==> config.mk <==
export PLATFORM = asap7
export DESIGN_NAME = count_down_en
export DESIGN_NICKNAME = d
export VERILOG_FILES = /design/src/rtl/count_down_en.sv
export SDC_FILE = /design/constraint.sdc
export NUM_CORES = 1
export LEC_CHECK = 0
export BUFFER_PORTS_ARGS = -buffer_cell BUFx3_ASAP7_75t_R
export CORE_MARGIN = 1
export CORE_UTILIZATION = 25
export CORNER = BC
export DETAILED_ROUTE_END_ITERATION = 12
export HOLD_SLACK_MARGIN = 3.0
export SYNTH_ARGS = -nofsm -noshare
export SYNTH_HDL_FRONTEND = slang
export SYNTH_SLANG_ARGS = --single-unit
==> constraint.sdc <==
# times in ps, capacitances in fF
create_clock -name iClock -period 380 [get_ports iClock]
set_input_delay 76 -clock iClock [delete_from_list [all_inputs] [get_ports iClock]]
set_output_delay 76 -clock iClock [all_outputs]
set_load 1 [all_outputs]
==> src/rtl/count_down_en.sv <==
// Loadable down-counter with enable, prescaler and terminal-count pulse.
// Build option: define COUNT_DOWN_AUTO_RELOAD_EN for periodic reload on terminal count.
module count_down_en #(
  parameter int WIDTH    = 8,
  parameter int PRESCALE = 1
) (
  input  logic             iClock,
  input  logic             iReset,
  input  logic             iLoad,
  input  logic [WIDTH-1:0] iLoadValue,
  input  logic             iEnable,
  output logic [WIDTH-1:0] oA,
  output logic             oBusy,
  output logic             oDone,
  output logic             oTerminal
);

  // state | meaning
  // IDLE  | after reset, enable ignored, count 0
  // RUN   | counting down on prescaled enabled ticks
  // DONE  | count exhausted, holds 0 until load or reset
  typedef enum logic [1:0] {IDLE, RUN, DONE} state_t;

  localparam int PW = (PRESCALE > 1) ? $clog2(PRESCALE) : 1;
  localparam logic [PW-1:0] PS_LAST = PW'(PRESCALE - 1);

  state_t           state, state_nxt;
  logic [WIDTH-1:0] count, count_nxt;
  logic [PW-1:0]    ps, ps_nxt;
  logic             term, term_nxt;
`ifdef COUNT_DOWN_AUTO_RELOAD_EN
  logic [WIDTH-1:0] reload, reload_nxt;
`endif

  always_ff @(posedge iClock) begin
    if (iReset) begin
      state <= IDLE;
      count <= '0;
      ps    <= '0;
      term  <= 1'b0;
`ifdef COUNT_DOWN_AUTO_RELOAD_EN
      reload <= '0;
`endif
    end else begin
      state <= state_nxt;
      count <= count_nxt;
      ps    <= ps_nxt;
      term  <= term_nxt;
`ifdef COUNT_DOWN_AUTO_RELOAD_EN
      reload <= reload_nxt;
`endif
    end
  end

  always_comb begin
    state_nxt = state;
    count_nxt = count;
    ps_nxt    = ps;
    term_nxt  = 1'b0;
`ifdef COUNT_DOWN_AUTO_RELOAD_EN
    reload_nxt = reload;
`endif
    if (iLoad) begin
      count_nxt = iLoadValue;
      ps_nxt    = '0;
`ifdef COUNT_DOWN_AUTO_RELOAD_EN
      reload_nxt = iLoadValue;
`endif
      if (iLoadValue == '0) begin
        state_nxt = DONE;
        term_nxt  = 1'b1;
      end else begin
        state_nxt = RUN;
      end
    end else if (state == RUN && iEnable) begin
      if (ps == PS_LAST) begin
        ps_nxt = '0;
        // RUN is only entered with a nonzero count, so the else arm is count==1
        if (count > WIDTH'(1)) begin
          count_nxt = count - WIDTH'(1);
        end else begin
          term_nxt = 1'b1;
`ifdef COUNT_DOWN_AUTO_RELOAD_EN
          count_nxt = reload;
`else
          count_nxt = '0;
          state_nxt = DONE;
`endif
        end
      end else begin
        ps_nxt = ps + PW'(1);
      end
    end
  end

  assign oA        = count;
  assign oBusy     = (state == RUN);
  assign oDone     = (state == DONE);
  assign oTerminal = term;

endmodule

==> qor.txt, run 1 <==
synth top area cells - DFFHQNx1, OA21x2, INVx1, AO32x1, OA211x2
commonest cells after routing, fill and taps aside - BUFx3, INVx1, DFFHQNx1
skew final - 1.97 ps
Avg Cell Area, Syn - 0.125 um2
Starting Density - 26.1%
Final Max Tran Viols - 0
number of setup buffers added after CTS - 0
Filler cells - 199
kind of critical path - reg -> out
Worst Setup End Kind - output port
Vias/cell - 5.91
share of cells above drive strength 1 - 47.6%
Hold Vio Cnt, Final - 0
Slew headroom - 83.3%
detailed placer's ending HPWL - 174 um
Gate Count Post-Synth - 83
M4 routed WL - 32 um
cts bufs inserted - 3
status - completed
TritonRoute pass-1 iters - 2
routed wl M3 - 103 um
footprint of the multi-input gates - 6.04 um2
Final Cycle Share - 54.4%
CTS tree - done
Storage cell area - 3.21 um2
antenna-violating nets left - 0
Worst-Margin Slew - 53.5 ps
clk slew on worst S/H paths - 16 ps
share of the synthesized area in the top cell type - 31.0%
H-Tree Level Count - 1
syn nets - 95
Die Y - 8.43 um
hold buffer count at cts - 0
routed via count - 892
CP required - 304 ps
fin crit period - 207 ps
GP Congestion - 0.471
ANT cells - 0
Sink Count - 11
GR Util All Layers - 4.34%
total grt overflow - 0
clk root buf - BUFx2
total wire length - 234 um
Clock Latency Late Sink - 30 ps
Worst setup SP type - flop
Die Wd - 8.43 um
largest area contributor in the netlist - DFFHQNx1
final setup vio count - 0
die area - 71.1 um2
slowest stage cell, crit path - DFFHQNx1
Post-Syn Area - 10.3 um2
Cell Pwr Density - 8440 mW/mm2
Port Buffer Count - 22
post-cts gate resize count - 0
CP delay by family, top - flip-flops
fin cells - 151
Routed M2 length - 83 um
Cell variety after synth - 25
CP max FO - 7
synthesis-to-finish area growth - 29.8%
Peak VDD IR - 1650 uV
number of remaining DRC errors - 0
YS warnings - 1
placed cells - 147
DR iter-0 viols - 41
worst path cell trace - INVx1 -> AND2x2 -> BUFx3
vias in the first global route - 822
crit path DAT - 131 ps
CORE AREA - 39.6 um2
mean routed wirelength per cell - 1.55 um
first-pass GRT wire length - 379 um
RSZ-0062 raised after global routing - false
I/O pins - 23
MaxCap Viol Count - 0
num rows - 23
most common cell after layout, fill and taps aside - BUFx3
sequential area share after synthesis - 31.0%
largest net degree at the start of global routing - 20
setup TNS - 0 ps
WP buf/inv - 2
fmax - 4840 MHz
Final nets - 118
flops & latches, synth - 11
leak pwr - 7.75 nW
critical path's largest stage delay - 54 ps
Min-Delay Path Class - in -> reg
clk buf depth - 2
## cells in the mapped netlist
cell and instances:
AOI22x1 1, AO32x1 4, NAND2x1 2, DFFHQNx1 11, INVx1 14, OR3x1 3, OR4x1 1, AND5x1 1
XNOR2x2 2, AND4x2 2, AND4x1 2, OR5x1 1, OA21x2 8, NOR2x1 4, AND3x2 2, AOI211x1 2
AND3x1 4, AND2x2 5, AO22x1 3, BUFx6f 2, AOI21x1 2, AND5x2 1, OA211x2 4, BUFx2 1
BUFx4f 1
## per-stage QoR
step | utilization, % | worst slack (ps) | instance area (um2) | hold WS (ps) | power [W]
finish | 33.9 | 173 | 13.4 | 48.2 | 0.000113
global route | 33.9 | 167 | 13.4 | 47.2 | 0.000117
CTS | 33.9 | 172 | 13.4 | 47.8 | 0.000114
detailed placement | 33.2 | 174 | 13.1 | 49.9 | 0.0000851
global placement | 33.2 | 177 | 13.1 | 49.8 | 0.0000851
floorplan | - | 196 | 10.3 | 47.6 | 0.0000763
## power by group
group          internal, W  switching, W
Combinational    0.0000183     0.0000152
Sequential       0.0000466    0.00000377
Clock            0.0000140     0.0000154
## routing by layer
metal | global-route usage, % | vias to the layer above | part of all wire, %
M2 | 9.18 | 455 | 35
M7 | 0 | - | 0
M4 | 1.92 | 17 | 14
M1 | - | 344 | -
M5 | 2.27 | 0 | 6.4
M3 | 8.06 | 76 | 44
M6 | 0 | 0 | 0
## final cells by class
| class | instances | share of cell area, % |
|---|---|---|
| multi-input cells | 54 | 45.0 |
| clock buffers | 4 | 2.17 |
| repair buffers | 22 | 14.3 |
| flip-flops and latches | 11 | 23.9 |
| well taps | 46 | 10.0 |
| inverters | 14 | 4.57 |
## state kept, by name, indices dropped and copies added (netlist names)
name       cells
oTerminal      1
state          2
oA             8
## cell families (layout without fill, tap and decap cells)
family / Yosys count / count (layout) / synth area share, %
XOR/XNOR: 2 / 2 / 3.10
AND/OR/NAND/NOR: 28 / 28 / 27.5
buffers and inverters: 18 / 40 / 10.6
flip-flops: 11 / 11 / 31.0
AO/OA/AOI/OAI: 24 / 24 / 27.8
## worst paths after layout
kind              startpoint  endpoint  slack (ps)  cells after the start
hold / removal        iReset  state[0]          48                      2
setup / recovery    state[1]     oDone         173                      3
setup reg to reg       oA[2]     oA[6]         210                      4
hold reg to reg     state[0]  state[0]          50                      2
## worst register-to-register path, delay by kind of cell, from the launching register on
family	cells	stage delay, ps
AND/OR/NAND/NOR	2	75
flip-flops	1	56
AO/OA/AOI/OAI	2	34
No activity file was read; power rests on OpenSTA's default activity.
==> inputs of run 2 (changes only) <==
Clock period 380 ps to 170 ps, I/O delays scaled along.
==> qor.txt, run 2 (synthesized netlist as in run 1, its figures left out) <==
I/O pins - 23 (unchanged)
cts bufs inserted - 3 (unchanged)
Final Cycle Share - 96.6%
Worst Setup End Kind - output port (unchanged)
CP max FO - 6 (was 7)
total wire length - 240 um (was 234 um)
die area - 71.1 um2 (unchanged)
leak pwr - 8.50 nW (was 7.75 nW)
CP required - 136 ps (was 304 ps)
RSZ-0062 raised after global routing - false (unchanged)
clk root buf - BUFx2 (unchanged)
share of cells above drive strength 1 - 50.9% (was 47.6%)
Worst setup SP type - flop (unchanged)
Worst-Margin Slew - 51.2 ps (was 53.5 ps)
sequential share of power - 37.4% (was 44.5%)
max reg flops - 8 (unchanged)
num rows - 23 (unchanged)
post-layout util - 35.4% (was 33.9%)
fin crit period - 164 ps
largest net degree at the start of global routing - 19 (was 20)
Slew headroom - 84.0% (was 83.3%)
detailed placer's ending HPWL - 188 um (was 174 um)
skew final - 2.90 ps (was 1.97 ps)
final setup vio count - 0 (unchanged)
Peak VDD IR - 3950 uV (was 1650 uV)
crit path DAT - 130 ps (was 131 ps)
grt M2 use - 8.38% (was 9.18%)
number of setup buffers added after CTS - 0 (unchanged)
DR iter-0 viols - 32 (was 41)
Port Buffer Count - 22 (unchanged)
clk buf depth - 2 (unchanged)
synthesis-to-finish area growth - 35.7% (was 29.8%)
total grt overflow - 0 (unchanged)
M3 usage - 8.71% (was 8.06%)
Hold Vio Cnt, Final - 0 (unchanged)
Sw Ratio - 27.8% (was 30.3%)
clock power share - 34.6% (was 25.9%)
Final Max Tran Viols - 0 (unchanged)
kind of critical path - reg -> out (unchanged)
Vias/cell - 5.74 (was 5.91)
total power - 0.000293 W (was 0.000113 W)
post-cts gate resize count - 0 (unchanged)
Finished Cell Area - 14.0 um2 (was 13.4 um2)
combinational power share - 27.9% (was 29.6%)
Sink Count - 11 (unchanged)
Post-Place Setup Slack - 8.32 ps (was 174 ps)
vias in the first global route - 866 (was 822)
antenna-violating nets left - 0 (unchanged)
GR Util All Layers - 4.35% (was 4.34%)
TritonRoute pass-1 iters - 3 (was 2)
MaxCap Viol Count - 0 (unchanged)
Pint - 0.000211 W (was 0.0000789 W)
GP Congestion - 0.475 (was 0.471)
routed via count - 896 (was 892)
most common cell after layout, fill and taps aside - BUFx3 (unchanged)
busiest grt layer - M3 (was M2)
Die Wd - 8.43 um (unchanged)
placed inst area - 13.6 um2 (was 13.1 um2)
Die Y - 8.43 um (unchanged)
commonest cells after routing, fill and taps aside - BUFx3, INVx1, DFFHQNx1 (unchanged)
fmax - 6090 MHz
flop-to-flop setup slack - 12 ps (was 210 ps)
ANT cells - 0 (unchanged)
status - completed (unchanged)
mean routed wirelength per cell - 1.54 um (was 1.55 um)
clk slew on worst S/H paths - 19 ps (was 16 ps)
Final nets - 123 (was 118)
Final WS setup - 5.74 ps (was 173 ps)
Starting Density - 26.1% (unchanged)
CTS tree - done (unchanged)
Clock Latency Late Sink - 32 ps (was 30 ps)
Min-Delay Path Class - in -> reg (unchanged)
H-Tree Level Count - 1 (unchanged)
hold buffer count at cts - 0 (unchanged)
Cell Pwr Density - 20900 mW/mm2 (was 8440 mW/mm2)
first-pass GRT wire length - 382 um (was 379 um)
M4 usage - 2.64% (was 1.92%)
number of remaining DRC errors - 0 (unchanged)
CORE AREA - 39.6 um2 (unchanged)
setup TNS - 0 ps (unchanged)
Net Sw Power - 0.0000815 W (was 0.0000343 W)
==> run 2: cell types whose count changed in the layout (fill, tap and decap cells not counted) <==
cell | before | now
DFFHQNx1 | 11 | 10
DFFHQNx2 | 0 | 1
BUFx3 | 22 | 27
BUFx2 | 4 | 3
BUFx12 | 0 | 1
==> run 2: final timing paths <==
path / startpoint / depth (start not counted) / endpoint
setup / recovery: state[0] / 3 / oBusy
hold / removal: iReset / 2 / state[0]
setup reg to reg: oA[2] / 4 / oA[6]
hold reg to reg: state[0] / 2 / state[0]
==> run 2: per-layer routing <==
layer / share of wire (%) / routed length, um
M7: 0 / 0
M2: 35 / 83
M4: 12 / 29
M5: 5.4 / 13
M6: 0 / 0
M3: 48 / 115
==> run 2: cell type report <==
cell class                 instances  area (um2)
clock buffer                       4       0.452
tap                               46        1.34
inverter                          14       0.612
timing repair buffer              27        2.36
fill                             203        25.5
multi-input combinational         54        6.04
sequential                        11        3.22
==> run 2: power groups by stage <==
| stage | Sequential [W] | Clock (W) | Combinational [W] |
|---|---|---|---|
| after global placement | 0.000113 | 0 | 0.0000816 |
| after global routing | 0.000110 | 0.000105 | 0.0000852 |
| after detailed placement | 0.000113 | 0 | 0.0000816 |
| after CTS | 0.000110 | 0.000102 | 0.0000821 |
| final | 0.000110 | 0.000101 | 0.0000818 |
| after floorplan | 0.000113 | 0 | 0.0000579 |
==> run 2: worst max-delay path, cell delays in order (launching register included) <==
cell and delay [ps]:
DFFHQNx1 45, INVx1 22, AND2x2 20, BUFx3 12
==> run 2: per-stage QoR <==
stage	instances	hold WS [ps]
finish	156	4.73
CTS	156	4.45
floorplan	83	28.7
detailed placement	152	40.7
global placement	152	40.6
global route	156	3.14
==> inputs of run 3 (changes only) <==
Settings changed: PLACE_DENSITY set to 0.43.
Clock period 170 ps to 180 ps, I/O delays scaled along.
==> qor.txt, run 3 (synthesized netlist as in run 1, its figures left out) <==
status - completed (unchanged)
Cell Pwr Density - 17600 mW/mm2 (was 20900 mW/mm2)
largest net degree at the start of global routing - 19 (unchanged)
GR Util All Layers - 4.71% (was 4.35%)
final setup vio count - 0 (unchanged)
total wire length - 245 um (was 240 um)
CP required - 144 ps (was 136 ps)
GP Congestion - 0.459 (was 0.475)
fmax - 5950 MHz
TritonRoute pass-1 iters - 4 (was 3)
CTS tree - done (unchanged)
most common cell after layout, fill and taps aside - BUFx3 (unchanged)
CORE AREA - 39.6 um2 (unchanged)
Final Cycle Share - 93.3%
clk slew on worst S/H paths - 16 ps (was 19 ps)
share of cells above drive strength 1 - 50.0% (was 50.9%)
clk buf depth - 2 (unchanged)
leak pwr - 8.27 nW (was 8.50 nW)
synthesis-to-finish area growth - 34.0% (was 35.7%)
detailed placer's ending HPWL - 190 um (was 188 um)
Worst Setup End Kind - output port (unchanged)
CP max FO - 7 (was 6)
number of remaining DRC errors - 0 (unchanged)
Final nets - 123 (unchanged)
RSZ-0062 raised after global routing - false (unchanged)
Peak VDD IR - 3470 uV (was 3950 uV)
kind of critical path - reg -> out (unchanged)
Final Max Tran Viols - 0 (unchanged)
skew final - 1.48 ps (was 2.90 ps)
first-pass GRT wire length - 396 um (was 382 um)
max reg flops - 8 (unchanged)
fin crit period - 168 ps
H-Tree Level Count - 1 (unchanged)
DR iter-0 viols - 49 (was 32)
clk root buf - BUFx2 (unchanged)
Die Wd - 8.43 um (unchanged)
mean routed wirelength per cell - 1.57 um (was 1.54 um)
Clock Latency Late Sink - 30 ps (was 32 ps)
Starting Density - 26.1% (unchanged)
Worst-Margin Slew - 51.6 ps (was 51.2 ps)
crit path DAT - 132 ps (was 130 ps)
setup TNS - 0 ps (unchanged)
Hold Vio Cnt, Final - 0 (unchanged)
Vias/cell - 5.54 (was 5.74)
ANT cells - 0 (unchanged)
number of setup buffers added after CTS - 0 (unchanged)
I/O pins - 23 (unchanged)
Post-Place Setup Slack - 16.0 ps (was 8.32 ps)
Final WS setup - 12.0 ps (was 5.74 ps)
Port Buffer Count - 22 (unchanged)
Sink Count - 11 (unchanged)
num rows - 23 (unchanged)
post-cts gate resize count - 0 (unchanged)
hold buffer count at cts - 0 (unchanged)
Slew headroom - 83.9% (was 84.0%)
cts bufs inserted - 3 (unchanged)
die area - 71.1 um2 (unchanged)
commonest cells after routing, fill and taps aside - BUFx3, INVx1, DFFHQNx1 (unchanged)
antenna-violating nets left - 0 (unchanged)
MaxCap Viol Count - 0 (unchanged)
Min-Delay Path Class - in -> reg (unchanged)
post-layout util - 35.0% (was 35.4%)
vias in the first global route - 815 (was 866)
Die Y - 8.43 um (unchanged)
flop-to-flop setup slack - 25 ps (was 12 ps)
total grt overflow - 0 (unchanged)
Worst setup SP type - flop (unchanged)
routed via count - 865 (was 896)
==> run 3: cell types whose count changed in the layout (fill, tap and decap cells not counted) <==
cell / delta
BUFx12: -1
BUFx2: +1
DFFHQNx1: +1
DFFHQNx2: -1
==> run 3: path summary, 6_finish.rpt <==
path,depth (start not counted),endpoint,startpoint
worst min register to register,2,state[0],state[0]
worst max register to register,4,oA[6],oA[2]
worst max-delay path,3,oDone,state[1]
worst min-delay path,2,state[0],iReset
==> run 3: per-layer routing <==
metal  track usage (%)  wire length [um]
M7                   0                 0
M6                   0                 0
M5                2.27                12
M4                2.76                24
M3                8.11               109
M2                10.3                98
==> run 3: critical path: stages, from the launching register on <==
cell and delay, ps:
DFFHQNx1 54, INVx1 16, AND2x2 19, BUFx3 12
==> run 3: per-stage QoR <==
step	cells	total power (W)	hold slack, ps	cell area, um2
global placement	152	0.000184	42.7	13.6
detailed placement	152	0.000184	42.6	13.6
global route	156	0.000252	7.23	13.9
floorplan	83	0.000161	30.7	10.3
CTS	156	0.000245	8.13	13.9
finish	156	0.000244	8.55	13.9
==> run 3: final cells by class <==
type                            count  area, um2
Sequential cell                    11       3.21
Multi-Input combinational cell     54       6.04
Fill cell                         209       25.7
Clock buffer                        4      0.292
Timing Repair Buffer               27       2.36
Inverter                           14      0.612
Tap cell                           46       1.34
==> run 3: report_power, final <==
| group | switching [W] | total, W | internal (W) |
|---|---|---|---|
| registers | 0.00000519 | 0.000103 | 0.0000983 |
| logic | 0.0000352 | 0.0000771 | 0.0000418 |
| clock network | 0.0000335 | 0.0000630 | 0.0000295 |
| total | 0.0000739 | 0.000244 | 0.000170 |
